## src/rtl/piso_shift_tx.sv

```systemverilog
// piso_shift_tx: parallel-in / serial-out transmitter with a valid/ready load port.
//
// Ports
//   clk        : single clock, all state updates on the rising edge
//   clear_n    : asynchronous active-low reset
//   p_in       : WIDTH-bit word to transmit
//   load_valid : p_in holds a word to transmit
//   load_ready : a word can be accepted this cycle (combinational)
//   s_out      : serial data, LSB first (registered)
//   s_valid    : s_out carries a valid data bit (registered)
//   busy       : a word is being shifted out (registered)
//   done       : one-cycle pulse coincident with the last bit of a word (registered)
module piso_shift_tx #(
  parameter int unsigned WIDTH = 4
) (
  input  logic             clk,
  input  logic             clear_n,
  input  logic [WIDTH-1:0] p_in,
  input  logic             load_valid,
  output logic             load_ready,
  output logic             s_out,
  output logic             s_valid,
  output logic             busy,
  output logic             done
);

  localparam int unsigned   CW       = (WIDTH > 1) ? $clog2(WIDTH) : 1;
  localparam logic [CW-1:0] CNT_LAST = CW'(WIDTH - 1);

  typedef enum logic {
    IDLE  = 1'b0,
    SHIFT = 1'b1
  } state_e;

  state_e           state_q, state_d;
  logic [WIDTH-1:0] shreg_q, shreg_d;
  logic [CW-1:0]    cnt_q, cnt_d;
  logic             s_out_q, s_out_d;
  logic             s_valid_q, s_valid_d;
  logic             busy_q, busy_d;
  logic             done_q, done_d;
  logic             last_bit;
  logic             accept;

  // The counter sits at CNT_LAST during the cycle the final bit is on s_out;
  // accepting then lets the next word follow with no idle gap.
  always_comb begin
    last_bit   = (state_q == SHIFT) && (cnt_q == CNT_LAST);
    load_ready = clear_n && ((state_q == IDLE) || last_bit);
    accept     = load_valid && load_ready;
  end

  // State register (holds the whole datapath as well)
  always_ff @(posedge clk or negedge clear_n) begin
    if (!clear_n) begin
      state_q   <= IDLE;
      shreg_q   <= '0;
      cnt_q     <= '0;
      s_out_q   <= 1'b0;
      s_valid_q <= 1'b0;
      busy_q    <= 1'b0;
      done_q    <= 1'b0;
    end else begin
      state_q   <= state_d;
      shreg_q   <= shreg_d;
      cnt_q     <= cnt_d;
      s_out_q   <= s_out_d;
      s_valid_q <= s_valid_d;
      busy_q    <= busy_d;
      done_q    <= done_d;
    end
  end

  // Next-state logic
  always_comb begin
    state_d = state_q;
    unique case (state_q)
      IDLE:  if (accept) state_d = SHIFT;
      SHIFT: if (last_bit && !accept) state_d = IDLE;
      default: state_d = IDLE;
    endcase
  end

  // Datapath and registered-output next values. s_out_d is taken one bit
  // ahead of the register so s_out is itself a flop, not a tap of shreg_q.
  always_comb begin
    shreg_d   = shreg_q;
    cnt_d     = cnt_q;
    s_out_d   = 1'b0;
    s_valid_d = 1'b0;
    busy_d    = 1'b0;
    done_d    = 1'b0;
    if (accept) begin
      shreg_d   = p_in;
      cnt_d     = '0;
      s_out_d   = p_in[0];
      s_valid_d = 1'b1;
      busy_d    = 1'b1;
      done_d    = (CNT_LAST == '0);
    end else if (state_q == SHIFT && !last_bit) begin
      shreg_d   = shreg_q >> 1;
      cnt_d     = cnt_q + CW'(1);
      s_out_d   = shreg_q[1];
      s_valid_d = 1'b1;
      busy_d    = 1'b1;
      done_d    = (cnt_d == CNT_LAST);
    end else if (state_q == SHIFT) begin
      shreg_d = '0;
      cnt_d   = '0;
    end
  end

  assign s_out   = s_out_q;
  assign s_valid = s_valid_q;
  assign busy    = busy_q;
  assign done    = done_q;

endmodule
```

## config.mk

```make
export PLATFORM = asap7
export DESIGN_NAME = piso_shift_tx
export DESIGN_NICKNAME = d
export VERILOG_FILES = /design/src/rtl/piso_shift_tx.sv
export SDC_FILE = /design/constraint.sdc
export NUM_CORES = 1
export LEC_CHECK = 0
export BUFFER_PORTS_ARGS = -buffer_cell BUFx2_ASAP7_75t_R
export CORE_AREA = 1.5 1.5 5.6 5.8
export CORNER = BC
export DETAILED_ROUTE_END_ITERATION = 7
export DIE_AREA = 0 0 7.1 7.3
export PLACE_DENSITY = 0.63
export SKIP_CTS_REPAIR_TIMING = 1
export SYNTH_ARGS = -nofsm -noshare
export SYNTH_HDL_FRONTEND = slang
export SYNTH_SLANG_ARGS = --single-unit
```

## constraint.sdc

```tcl
# times in ps, capacitances in fF
create_clock -name clk -period 146 [get_ports clk]
set_input_delay 14.6 -clock clk [delete_from_list [all_inputs] [get_ports clk]]
set_output_delay 14.6 -clock clk [all_outputs]
set_load 0.5 [all_outputs]
```

## asap7_excerpts/config.mk

```make
# Excerpt of asap7/config.mk
# A value set with ?= is a default, which the design's own settings replace.
export DONT_USE_CELLS          = *x1p*_ASAP7* *xp*_ASAP7*
export DONT_USE_CELLS          += SDF* ICG*
export IO_PLACER_H             ?= M4
export IO_PLACER_V             ?= M5
export PLACE_DENSITY ?= 0.60
export MIN_ROUTING_LAYER       ?= M2
export MIN_CLK_ROUTING_LAYER   ?= M4
export MAX_ROUTING_LAYER       ?= M7
```

## asap7_excerpts/tech.lef

```lef
# Excerpt of asap7/lef/asap7_tech_1x_201209.lef
LAYER M2
  TYPE ROUTING ;
  DIRECTION HORIZONTAL ;
  WIDTH 0.018 ;
  PITCH 0.045 0.036 ;
END M2
LAYER M3
  TYPE ROUTING ;
  DIRECTION VERTICAL ;
  PITCH 0.036 ;
  WIDTH 0.018 ;
END M3
LAYER M4
  TYPE ROUTING ;
  DIRECTION HORIZONTAL ;
  PITCH 0.048 ;
  WIDTH 0.024 ;
END M4
LAYER M5
  TYPE ROUTING ;
  DIRECTION VERTICAL ;
  PITCH 0.048 ;
  WIDTH 0.024 ;
END M5
LAYER M6
  TYPE ROUTING ;
  DIRECTION HORIZONTAL ;
  PITCH 0.064 ;
  WIDTH 0.032 ;
END M6
LAYER M7
  TYPE ROUTING ;
  DIRECTION VERTICAL ;
  PITCH 0.064 ;
  WIDTH 0.032 ;
  TYPE ROUTING ;
  DIRECTION VERTICAL ;
END M7
# Excerpt of asap7/lef/asap7sc7p5t_28_R_1x_220121a.lef
SITE asap7sc7p5t
  CLASS CORE ;
  SIZE 0.054 BY 0.270 ;
END asap7sc7p5t
```

## asap7_excerpts/setRC.tcl

```tcl
# Excerpt of asap7/setRC.tcl
# Resistance in kohm and capacitance in fF, per um of wire. Final timing uses extracted values instead.
set_layer_rc -layer M2 -resistance 4.62311E-02 -capacitance 1.84542E-01
set_layer_rc -layer M3 -resistance 3.63251E-02 -capacitance 1.53955E-01
set_layer_rc -layer M4 -resistance 2.03083E-02 -capacitance 1.89434E-01
set_layer_rc -layer M5 -resistance 1.93005E-02 -capacitance 1.71593E-01
set_layer_rc -layer M6 -resistance 1.18619E-02 -capacitance 1.76146E-01
set_layer_rc -layer M7 -resistance 1.25311E-02 -capacitance 1.47030E-01
set_wire_rc -signal -resistance 3.23151E-02 -capacitance 1.73323E-01
set_wire_rc -clock -resistance 5.13971E-02 -capacitance 1.44549E-01
```

## asap7_excerpts/cells.lib

```liberty
/* Parts of the Liberty data used for synthesis and timing (excerpt, values as in the source). It
   holds, for a selection of cell families, the type with the most total area after synthesis of run
   1. Some cells of the worst setup path after synthesis of run 1 are included. Some of that path's
   arcs have their delay table, with only the index points near the path's slews and loads. Of an
   arc's conditions, only those that set its delay on the path are kept. The other tables are
   samples, cut to their first index points. All files have the units and conditions of the first.
   Other cells, attributes and tables are omitted. */
/* asap7/lib/NLDM/asap7sc7p5t_AO_RVT_FF_nldm_211120.lib.gz */
library (asap7sc7p5t_AO_RVT_FF_nldm_211120) {
  delay_model : table_lookup;
  capacitive_load_unit (1,ff);
  leakage_power_unit : "1pW";
  time_unit : "1ps";
  voltage_unit : "1V";
  input_threshold_pct_fall : 50;
  input_threshold_pct_rise : 50;
  nom_temperature : 0;
  nom_voltage : 0.77;
  output_threshold_pct_fall : 50;
  output_threshold_pct_rise : 50;
  slew_lower_threshold_pct_fall : 10;
  slew_lower_threshold_pct_rise : 10;
  slew_upper_threshold_pct_fall : 90;
  slew_upper_threshold_pct_rise : 90;
  operating_conditions (PVT_0P77V_0C) {
    process : 1;
    temperature : 0;
    voltage : 0.77;
  }
  lu_table_template (delay_template_7x7_x1) {
    variable_1 : input_net_transition;
    variable_2 : total_output_net_capacitance;
  }
  cell (AO222x2_ASAP7_75t_R) {
    area : 0.17496;
    leakage_power () {
      value : 140.366;
    }
    pin (Y) {
      direction : output;
      function : "(A1 * A2) + (B1 * B2) + (C1 * C2)";
      max_capacitance : 92.16;
      timing () {
        related_pin : "C1";
        timing_sense : positive_unate;
        timing_type : combinational;
        when : "(A1 * !A2 * B1 * !B2 * C2)";
        cell_fall (delay_template_7x7_x1) {
          index_1 ("10, 20, 40");
          index_2 ("1.44, 2.88");
          values ( \
            "29.3268, 32.4228", \
            "31.8992, 35.0029", \
            "37.9912, 40.8461" \
          );
        }
      }
    }
    pin (A1) {
      direction : input;
      capacitance : 0.612009;
    }
    pin (A2) {
      direction : input;
      capacitance : 0.577875;
    }
    pin (B1) {
      direction : input;
      capacitance : 0.608173;
    }
    pin (B2) {
      direction : input;
      capacitance : 0.561761;
    }
    pin (C1) {
      direction : input;
      capacitance : 0.652363;
    }
    pin (C2) {
      direction : input;
      capacitance : 0.609353;
    }
  }
}
/* asap7/lib/NLDM/asap7sc7p5t_INVBUF_RVT_FF_nldm_220122.lib.gz */
library (asap7sc7p5t_INVBUF_RVT_FF_nldm_211120) {
  cell (INVx1_ASAP7_75t_R) {
    area : 0.04374;
    leakage_power () {
      value : 32.6162;
    }
    pin (Y) {
      direction : output;
      function : "!A";
      max_capacitance : 46.08;
    }
    pin (A) {
      direction : input;
      capacitance : 0.683716;
    }
  }
}
/* asap7/lib/NLDM/asap7sc7p5t_OA_RVT_FF_nldm_211120.lib.gz */
library (asap7sc7p5t_OA_RVT_FF_nldm_211120) {
  lu_table_template (delay_template_7x7_x1) {
    variable_1 : input_net_transition;
    variable_2 : total_output_net_capacitance;
  }
  cell (OA211x2_ASAP7_75t_R) {
    area : 0.11664;
    pin (Y) {
      direction : output;
      function : "(A1 * B * C) + (A2 * B * C)";
      max_capacitance : 92.16;
      timing () {
        related_pin : "A2";
        timing_sense : positive_unate;
        timing_type : combinational;
        cell_fall (delay_template_7x7_x1) {
          index_1 ("10, 20");
          index_2 ("1.44, 2.88, 5.76");
          values ( \
            "23.5575, 26.3436, 30.8953", \
            "26.6167, 29.4031, 33.9049" \
          );
        }
      }
    }
    pin (A1) {
      direction : input;
      capacitance : 0.541166;
    }
    pin (A2) {
      direction : input;
      capacitance : 0.570419;
    }
    pin (B) {
      direction : input;
      capacitance : 0.437017;
    }
    pin (C) {
      direction : input;
      capacitance : 0.447261;
    }
  }
}
/* asap7/lib/NLDM/asap7sc7p5t_SIMPLE_RVT_FF_nldm_211120.lib.gz */
library (asap7sc7p5t_SIMPLE_RVT_FF_nldm_250407) {
  lu_table_template (delay_template_7x7) {
    variable_1 : input_net_transition;
    variable_2 : total_output_net_capacitance;
  }
  cell (AND3x1_ASAP7_75t_R) {
    area : 0.08748;
    cell_leakage_power : 64.4823;
    leakage_power () {
      value : 64.4823;
    }
    pin (Y) {
      direction : output;
      function : "(A * B * C)";
      max_capacitance : 46.08;
    }
    pin (A) {
      direction : input;
      capacitance : 0.653322;
    }
    pin (B) {
      direction : input;
      capacitance : 0.612447;
    }
    pin (C) {
      direction : input;
      capacitance : 0.645417;
    }
  }
  cell (NAND2x1_ASAP7_75t_R) {
    area : 0.08748;
    cell_leakage_power : 73.0228;
    leakage_power () {
      value : 73.0228;
    }
    pin (Y) {
      direction : output;
      function : "(!A) + (!B)";
      max_capacitance : 46.08;
    }
    pin (A) {
      direction : input;
      capacitance : 1.07898;
    }
    pin (B) {
      direction : input;
      capacitance : 1.08055;
    }
  }
  cell (NOR2x2_ASAP7_75t_R) {
    area : 0.1458;
    pin (Y) {
      direction : output;
      function : "(!A * !B)";
      max_capacitance : 92.16;
      timing () {
        related_pin : "A";
        timing_sense : negative_unate;
        timing_type : combinational;
        cell_fall (delay_template_7x7) {
          index_1 ("20, 40, 80");
          index_2 ("2.88, 5.76");
          values ( \
            "13.02, 16.8879", \
            "16.8085, 21.8272", \
            "21.8517, 28.4557" \
          );
        }
      }
    }
    pin (A) {
      direction : input;
      capacitance : 2.10831;
    }
    pin (B) {
      direction : input;
      capacitance : 2.22658;
    }
  }
}
/* asap7/lib/NLDM/asap7sc7p5t_SEQ_RVT_FF_nldm_220123.lib */
library (asap7sc7p5t_SEQ_RVT_FF_nldm_220123) {
  lu_table_template (delay_template_7x7) {
    variable_1 : input_net_transition;
    variable_2 : total_output_net_capacitance;
  }
  power_lut_template (passive_power_template_7x1) {
    variable_1 : input_transition_time;
  }
  cell (DFFASRHQNx1_ASAP7_75t_R) {
    area : 0.37908;
    leakage_power () {
      value : 190.671;
    }
    pin (QN) {
      direction : output;
      function : "IQN";
      max_capacitance : 46.08;
      timing () {
        related_pin : "CLK";
        timing_sense : non_unate;
        timing_type : rising_edge;
        cell_rise (delay_template_7x7) {
          index_1 ("5, 10");
          index_2 ("2.88, 5.76");
          values ( \
            "46.3054, 55.9834", \
            "47.8334, 57.5094" \
          );
        }
      }
    }
    pin (CLK) {
      direction : input;
      capacitance : 0.503152;
      internal_power () {
        when : "(!D * !RESETN * !SETN * !QN)";
        rise_power (passive_power_template_7x1) {
          index_1 ("5, 10, 20");
          values ( \
            "0.3345, 0.32966, 0.324972" \
          );
        }
      }
    }
    pin (D) {
      direction : input;
      capacitance : 0.623429;
    }
    pin (RESETN) {
      direction : input;
      capacitance : 0.802909;
    }
    pin (SETN) {
      direction : input;
      capacitance : 1.16446;
    }
    ff (IQN,IQNN) {
      clear : "!SETN";
      clocked_on : "CLK";
      next_state : "!D";
      preset : "!RESETN";
    }
  }
}
```

* Use of the excerpt's cells after synthesis of run 1
** Instances and area
- DFFASRHQNx1 :: number 8, area of all instances 3.033 um2
- AND3x1 :: number 4, area of all instances 0.350 um2
- AO222x2 :: number 2, area of all instances 0.350 um2
- INVx1 :: number 7, area of all instances 0.306 um2
- NAND2x1 :: number 2, area of all instances 0.175 um2
- NOR2x2 :: number 1, area of all instances 0.146 um2
- OA211x2 :: number 1, area of all instances 0.117 um2
- other types (11) :: number 14, area of all instances 1.210 um2
- all cells :: number 39, area of all instances 5.686 um2

* Slew, load and delay along the worst setup path after synthesis of run 1
OpenSTA, ideal clock, no wires.
** Start of the path
- Kind :: register to register
- Launch clock arrival :: 0.0 ps
** Arc by arc
- DFFASRHQNx1 :: timing arc CLK -> QN, edge in and out rise -> rise, slew at the input 0.0 ps, output load 3.94 fF, cell delay 48.3 ps, arrival at the output 48.3 ps
- NOR2x2 :: timing arc A -> Y, edge in and out rise -> fall, slew at the input 33.5 ps, output load 2.89 fF, cell delay 15.6 ps, arrival at the output 63.9 ps
- OA211x2 :: timing arc A2 -> Y, edge in and out fall -> fall, slew at the input 17.3 ps, output load 1.30 fF, cell delay 25.5 ps, arrival at the output 89.5 ps
- AO222x2 :: timing arc C1 -> Y, edge in and out fall -> fall, slew at the input 10.9 ps, output load 0.62 fF, cell delay 27.8 ps, arrival at the output 117.3 ps
** At the end point
- Data arrival time :: 117.3 ps
- Data required time :: 140.1 ps
- Setup slack :: 22.8 ps

==> results of run 1 <==
[routing by layer]
metal  wire length, microns  vias up  GRT usage
M1                        -      175          -
M2                       38      223     0.0460
M3                       55       25     0.0479
M4                       13       11     0.0211
M5                        6        0     0.0195
M6                        0        0          0
M7                        0        -          0
[worst max-delay path, stage by stage, from the launching register on]
cell	delay [ps]
DFFASRHQNx1_ASAP7_75t_R	53
NOR2x2_ASAP7_75t_R	12
OR2x2_ASAP7_75t_R	20
AND2x2_ASAP7_75t_R	15
BUFx3_ASAP7_75t_R	12
[metrics by stage]
step / hold WS (ps) / instance area, sq um / power (uW) / TNS, ps
final: -0.660 / 8.41 / 418 / -8.62
after global routing: 0.517 / 8.41 / 433 / -13.3
after CTS: -19.2 / 7.90 / 388 / -15.1
after detailed placement: 16.6 / 7.68 / 333 / 0
after global placement: 17.5 / 7.68 / 332 / 0
after floorplan: -2.30 / 5.99 / 293 / 0
[layout make-up]
cell class / count / area, sq um
Clock buffer: 3 / 0.219
Fill cell: 100 / 7.99
Timing Repair Buffer: 18 / 1.40
Multi-Input combinational cell: 21 / 2.16
Sequential cell: 8 / 3.03
Tap cell: 30 / 0.875
Tie cell: 8 / 0.350
Inverter: 8 / 0.379
[layout by cell type, fill, tap and decap left out, drive strengths merged]
master / Yosys / routed
DFFASRHQN: 8 / 8
AND3: 5 / 5
AO222: 2 / 2
BUF: 1 / 21
INV: 8 / 8
AO32: 1 / 1
OA21: 1 / 1
AND2: 3 / 3
OR3: 1 / 1
NAND2: 2 / 2
TIEHI: 1 / 8
NOR2: 2 / 2
OR2: 1 / 1
AO21: 2 / 2
OA211: 1 / 1
[logic make-up (layout without fill, tap and decap cells)]
logic type / count (synthesis) / after routing / synth area share
AND/OR/NAND/NOR: 14 / 14 / 0.228
other: 1 / 8 / 0.00769
flip-flops: 8 / 8 / 0.533
AO/OA/AOI/OAI: 7 / 7 / 0.151
buffers and inverters: 9 / 29 / 0.0795
[worst min path at each step]
stage | end | cells past startpoint
6_report | shreg_q[1]$_DFFE_PN0P_ | 2
5_1_grt | cnt_q[1]$_DFFE_PN0P_ | 2
4_1_cts | shreg_q[3]$_DFFE_PN0P_ | 1
3_5_place_dp | shreg_q[3]$_DFFE_PN0P_ | 1
3_3_place_gp | shreg_q[3]$_DFFE_PN0P_ | 1
2_1_floorplan | cnt_q[0]$_DFFE_PN0P_ | 0
[report_power, final]
group          total (uW)  internal, uW  leakage (uW)  switching, uW
combinational         204           120       0.00295           83.7
clock                55.7          27.5      0.000130           28.2
sequential            158           126      0.000880           31.6
[flip-flops by register name (all words and copies together) (netlist names)]
| signal | cells |
|---|---|
| shreg_q | 3 |
| cnt_q | 2 |
| done | 1 |
| s_out | 1 |
| state_q | 1 |
==> impl_results.rst, run 1 <==
.. list-table::
   :header-rows: 1

   * - Metric
     - Value
   * - Growth of design area from synthesis to finish
     - 48.0%
   * - Crit Reg-Reg Endpoint
     - shreg_q[1]$_DFFE_PN0P_
   * - Clock insertion delay at the later pin of the skew report
     - 27 ps
   * - Die Span Y
     - 7.30 microns
   * - Commonest cells in the synthesized netlist
     - 8 x DFFASRHQNx1_ASAP7_75t_R, 7 x INVx1_ASAP7_75t_R, 4 x AND3x1_ASAP7_75t_R, 3 x AND2x2_ASAP7_75t_R
   * - Final core area utilization
     - 0.513
   * - Category of the worst setup path capture point
     - primary output
   * - 1st-iter DRT viols
     - 5
   * - Worst Setup Start Kind
     - flip-flop
   * - Number of register bits inferred by synthesis
     - 8
   * - Setup repair after global routing missed its margin
     - yes
   * - Synth warnings
     - 1
   * - Placed Cells incl. Taps
     - 87
   * - Cell taking the most area after synthesis
     - DFFASRHQNx1_ASAP7_75t_R
   * - Asr flop ratio synth
     - 1.00
   * - Die footprint
     - 51.8 sq um
   * - DIE WIDTH
     - 7.10 microns
   * - Via count of the first global-routing pass
     - roughly 390
   * - Worst voltage drop across the vdd grid
     - 0.00975 V
   * - Register-to-Register Setup Slack
     - 8 ps
   * - Worst-Margin Slew
     - 43.3 ps
   * - Average footprint of a synthesized cell
     - 0.146 sq um
   * - Number of buffers inserted during clock tree synthesis
     - 3
   * - Critical Path Fanout Max
     - 4
   * - Total global-route track usage
     - 0.0269
   * - Headroom to the max-slew limit
     - 0.865
   * - Post-Synthesis Cells
     - 39
   * - Ports placed on the boundary
     - 12
   * - Final cell count without fillers
     - 96
   * - Data arrival time at the worst-slack endpoint
     - about 140 ps
   * - Buffer type at the clock tree root
     - BUFx2_ASAP7_75t_R
   * - Count of standard-cell rows
     - 15
   * - Post-detailed-route count of antenna-violating nets
     - 0
   * - Routed wire length per instance
     - 1.18 microns
   * - Worst hold margin
     - -0.660 ps
   * - Core Box Area
     - 16.4 sq um
   * - Gr ovfl total
     - 0
   * - Depth of the most critical reg-to-reg path
     - 5
   * - # clock sinks
     - 8
   * - Antenna Diode Count
     - 0
   * - Post-route minimum period
     - ~150 ps
   * - Clock tree from TritonCTS
     - done
   * - Vias after detailed routing
     - 434
   * - Synth top area cells
     - DFFASRHQNx1_ASAP7_75t_R 53%, AND3x1_ASAP7_75t_R 6.2%, AO222x2_ASAP7_75t_R 6.2%
   * - Run status
     - complete, but fails checks
   * - Largest buffer count on any clock path
     - 2
   * - Max-capacitance violation count
     - 0
   * - Global-route wire length before repair
     - around 160 microns
   * - Number of buffers added on ports
     - 11
   * - Starting Density
     - 0.347
   * - Setup Slack @ Placement
     - 16.5 ps
   * - Leakage power summed over all cells
     - 0.00396 uW
   * - Pin count of the biggest net entering global routing
     - 9
   * - Share of the synthesized area in the top cell type
     - 0.533
   * - Final weighted congestion in routability-driven placement
     - between 0.4 and 0.5
   * - HPWL after DPL
     - 83.6 microns
   * - Failing checks
     - hold timing, setup timing
   * - Total count of max-transition violations in the final report
     - 0
   * - Sequential-to-total area share from yosys stat
     - 0.533
   * - Power per cell area
     - 49700 mW/mm^2
   * - Via/cell ratio
     - 4.52
   * - Sum of routed wire length over all layers
     - approximately 110 microns
   * - Final setup viols
     - 1
   * - Clock tree skew after final layout
     - 0.462 ps
   * - Reg2reg start
     - cnt_q[0]$_DFFE_PN0P_
   * - Type of the worst setup path
     - reg -> out
   * - First-pass iteration count of the detailed router
     - 2
   * - Data required time at the worst endpoint
     - 131 ps
   * - Remaining design rule violation count
     - 0
   * - Ys flop type
     - DFFASRHQNx1_ASAP7_75t_R
   * - H-tree level count
     - 1
   * - Fraction of final layout cells with drive strength greater than 1
     - 0.485
   * - Dominant cell by count in the synthesized netlist
     - DFFASRHQNx1_ASAP7_75t_R
   * - Clock slew at the register clock pins of the worst setup and hold paths
     - roughly 12 ps
   * - Minimum setup slack in the final design
     - -8.62 ps
   * - Post-layout nets
     - 75
   * - Endpoint of the worst setup timing path
     - load_ready
   * - Timing startpoint of the critical path
     - cnt_q[0]$_DFFE_PN0P_
   * - Combined area of all synthesized cells
     - around 5.7 sq um
   * - Final hold vios
     - 3
   * - Post-route fraction of the period consumed by the critical path
     - 1.06
   * - F_max
     - 6.47 GHz
   * - Distinct cell type count after synthesis
     - 18
   * - Min-Delay Path Class
     - in -> async
Note: power is estimated with default switching activity, not from simulation.
==> run 2, diff against run 1 <==
--- a/config.mk
+++ b/config.mk
@@ -5,13 +5,13 @@
 export SDC_FILE = /design/constraint.sdc
 export NUM_CORES = 1
 export LEC_CHECK = 0
+export ABC_CLOCK_PERIOD_IN_PS = 146
 export BUFFER_PORTS_ARGS = -buffer_cell BUFx2_ASAP7_75t_R
 export CORE_AREA = 1.5 1.5 5.6 5.8
 export CORNER = BC
 export DETAILED_ROUTE_END_ITERATION = 7
 export DIE_AREA = 0 0 7.1 7.3
 export PLACE_DENSITY = 0.63
-export SKIP_CTS_REPAIR_TIMING = 1
 export SYNTH_ARGS = -nofsm -noshare
 export SYNTH_HDL_FRONTEND = slang
 export SYNTH_SLANG_ARGS = --single-unit
==> impl_results.rst, run 2 (synthesized netlist as in run 1, its figures left out) <==
.. list-table::
   :header-rows: 1

   * - Metric
     - Value
   * - Endpoint of the worst setup timing path
     - load_ready
   * - Post-route fraction of the period consumed by the critical path
     - 1.00
   * - HPWL after DPL
     - 83.6 microns
   * - Crit path buf inv count
     - 1
   * - Area taken by flip-flops and latches
     - 3.03 sq um
   * - Post-Route Setup TNS
     - -0.644 ps
   * - Number of cells on the critical path
     - 4
   * - Worst-path cell chain
     - NOR2x2, OR2x2, AND2x2, BUFx3
   * - Clock insertion delay at the later pin of the skew report
     - 27 ps
   * - Net Sw Power
     - 148 uW
   * - Largest buffer count on any clock path
     - 2
   * - Ports placed on the boundary
     - 12
   * - Final weighted congestion in routability-driven placement
     - about 0.5
   * - DIE WIDTH
     - 7.10 microns
   * - Routed wire length per instance
     - 1.16 microns
   * - Data required time at the worst endpoint
     - 131 ps
   * - Reg2reg start
     - cnt_q[0]$_DFFE_PN0P_
   * - Via count of the first global-routing pass
     - 429
   * - Post-layout nets
     - 77
   * - Setup repair after global routing missed its margin
     - yes
   * - Max reg flops
     - 3
   * - Crit Reg-Reg Endpoint
     - shreg_q[1]$_DFFE_PN0P_
   * - Post-route minimum period
     - 147 ps
   * - Antenna Diode Count
     - 0
   * - Minimum setup slack in the final design
     - -0.644 ps
   * - Sequential fraction of design power
     - 0.336
   * - Max-capacitance violation count
     - 0
   * - Data arrival time at the worst-slack endpoint
     - 132 ps
   * - Leakage power summed over all cells
     - roughly 0.004 uW
   * - Global-route wire length before repair
     - 182 microns
   * - Clock tree from TritonCTS
     - done
   * - Register-to-Register Setup Slack
     - 3 ps
   * - Buffer type at the clock tree root
     - BUFx2_ASAP7_75t_R
   * - Via/cell ratio
     - between 4 and 5
   * - Headroom to the max-slew limit
     - 0.904
   * - Min-Delay Path Class
     - in -> reg
   * - Depth of the most critical reg-to-reg path
     - 5
   * - Logic pwr share
     - 0.538
   * - Slowest stage cell, crit path
     - DFFASRHQNx1_ASAP7_75t_R
   * - Fillcell total
     - 97
   * - # clock sinks
     - 8
   * - Power per cell area
     - between 50000 and 60000 mW/mm^2
   * - Worst voltage drop across the vdd grid
     - roughly 0.01 V
   * - Gr ovfl total
     - 0
   * - Remaining design rule violation count
     - 0
   * - F_max
     - 6.82 GHz
   * - Fraction of final layout cells with drive strength greater than 1
     - 0.500
   * - Clock tree skew after final layout
     - 0.997 ps
   * - Highest-count cells in the layout ignoring fill and taps
     - 15 x BUFx2_ASAP7_75t_R, 8 x DFFASRHQNx1_ASAP7_75t_R, 8 x TIEHIx1_ASAP7_75t_R
   * - Total global-route track usage
     - 0.0298
   * - Cell area after layout
     - 8.62 sq um
   * - Highest cell delay on the worst timing path
     - 48 ps
   * - Sum of routed wire length over all layers
     - around 110 microns
   * - Register name with the most flops
     - shreg_q
   * - Failing checks
     - setup timing
   * - Total count of max-transition violations in the final report
     - 0
   * - Number of buffers added on ports
     - 11
   * - Clock slew at the register clock pins of the worst setup and hold paths
     - 11 ps
   * - Post-detailed-placement cell area
     - 7.68 sq um
   * - Run status
     - complete, but fails checks
   * - Critical Path Fanout Max
     - 2
   * - Proportion of power drawn by the clock network
     - 0.126
   * - Count of standard-cell rows
     - 15
   * - Die Span Y
     - roughly 7.3 microns
   * - Vias after detailed routing
     - 466
   * - Net Sw Frac
     - 0.337
   * - Starting Density
     - 0.347
   * - Final setup viols
     - 1
   * - Type of the worst setup path
     - reg -> out
   * - Worst-Margin Slew
     - 30.8 ps
   * - Critical path's top delay family
     - flip-flops
   * - Die footprint
     - 51.8 sq um
   * - 1st-iter DRT viols
     - 1
   * - H-tree level count
     - 1
   * - Number of buffers inserted during clock tree synthesis
     - 3
   * - Largest registers in the final layout
     - shreg_q: 3 flops, cnt_q: 2 flops
   * - Timing startpoint of the critical path
     - cnt_q[0]$_DFFE_PN0P_
   * - Internal power consumption
     - 291 uW
   * - Commonest non-fill, non-tap cell in the layout
     - BUFx2_ASAP7_75t_R
   * - Pin count of the biggest net entering global routing
     - 8
   * - Category of the worst setup path capture point
     - primary output
   * - Worst Setup Start Kind
     - flip-flop
   * - Final hold vios
     - 0
   * - Total power
     - between 400 and 500 uW
   * - Growth of design area from synthesis to finish
     - 51.5%
   * - Post-detailed-route count of antenna-violating nets
     - 0
   * - Core Box Area
     - 16.4 sq um
   * - First-pass iteration count of the detailed router
     - 2
   * - Multi-input logic area
     - 2.16 sq um
==> run 2: cell count changes in the layout (fill, tap and decap cells not counted) <==
cell                previous run  this run
BUFx4f_ASAP7_75t_R             0         1
BUFx3_ASAP7_75t_R              6         7
==> run 2: cell type report <==
type	instances	share of cell area
flip-flops and latches	8	0.352
multi-input cells	21	0.250
repair buffers	20	0.186
well taps	30	0.102
inverters	8	0.0440
tie cells	8	0.0406
clock buffers	3	0.0254
==> run 2: worst min path at each step <==
stage                     slack (ps)  startpoint                      to  depth (start not counted)
final                              3     p_in[2]  shreg_q[2]$_DFFE_PN0P_                          2
after global routing               3     p_in[2]  shreg_q[2]$_DFFE_PN0P_                          2
after CTS                          3     p_in[2]  shreg_q[2]$_DFFE_PN0P_                          2
after detailed placement          17     clear_n  shreg_q[3]$_DFFE_PN0P_                          1
after global placement            18     clear_n  shreg_q[3]$_DFFE_PN0P_                          1
after floorplan                   -2     clear_n    cnt_q[0]$_DFFE_PN0P_                          0
==> run 2: power by group through the flow <==
stage,logic [uW],clock network (uW),registers (uW)
2_1_floorplan,132,0,161
3_5_place_dp,169,0,164
5_1_grt,247,58.2,149
6_report,236,55.2,148
3_3_place_gp,169,0,163
4_1_cts,219,56.0,149
==> run 2: through the flow <==
stage | worst slack [ps] | std cells | util | hold WS (ps)
2_1_floorplan | 22.8 | 46 | - | -2.30
3_3_place_gp | 17.3 | 87 | 0.468 | 17.5
3_5_place_dp | 16.5 | 87 | 0.468 | 16.6
4_1_cts | -3.60 | 96 | 0.513 | 3.06
5_1_grt | -4.40 | 98 | 0.525 | 2.62
6_report | -0.644 | 98 | 0.525 | 2.94
==> run 2: what timing repair did <==
action / CTS / global route
hold buffers: 2 / 0
pin swaps: 0 / 1
hold endpoints to repair: 1 / 0
resized for setup: 1 / 1
setup endpoints to repair: 1 / 1
setup buffers: 4 / 2
cloned: 0 / 0
==> run 2: layer usage <==
layer / GRT usage / vias up / wire length, microns
M4: 0.0211 / 11 / 12
M3: 0.0523 / 25 / 49
M1: - / 179 / -
M6: 0 / 0 / 0
M7: 0 / - / 0
M5: 0.0221 / 0 / 8
M2: 0.0531 / 251 / 42
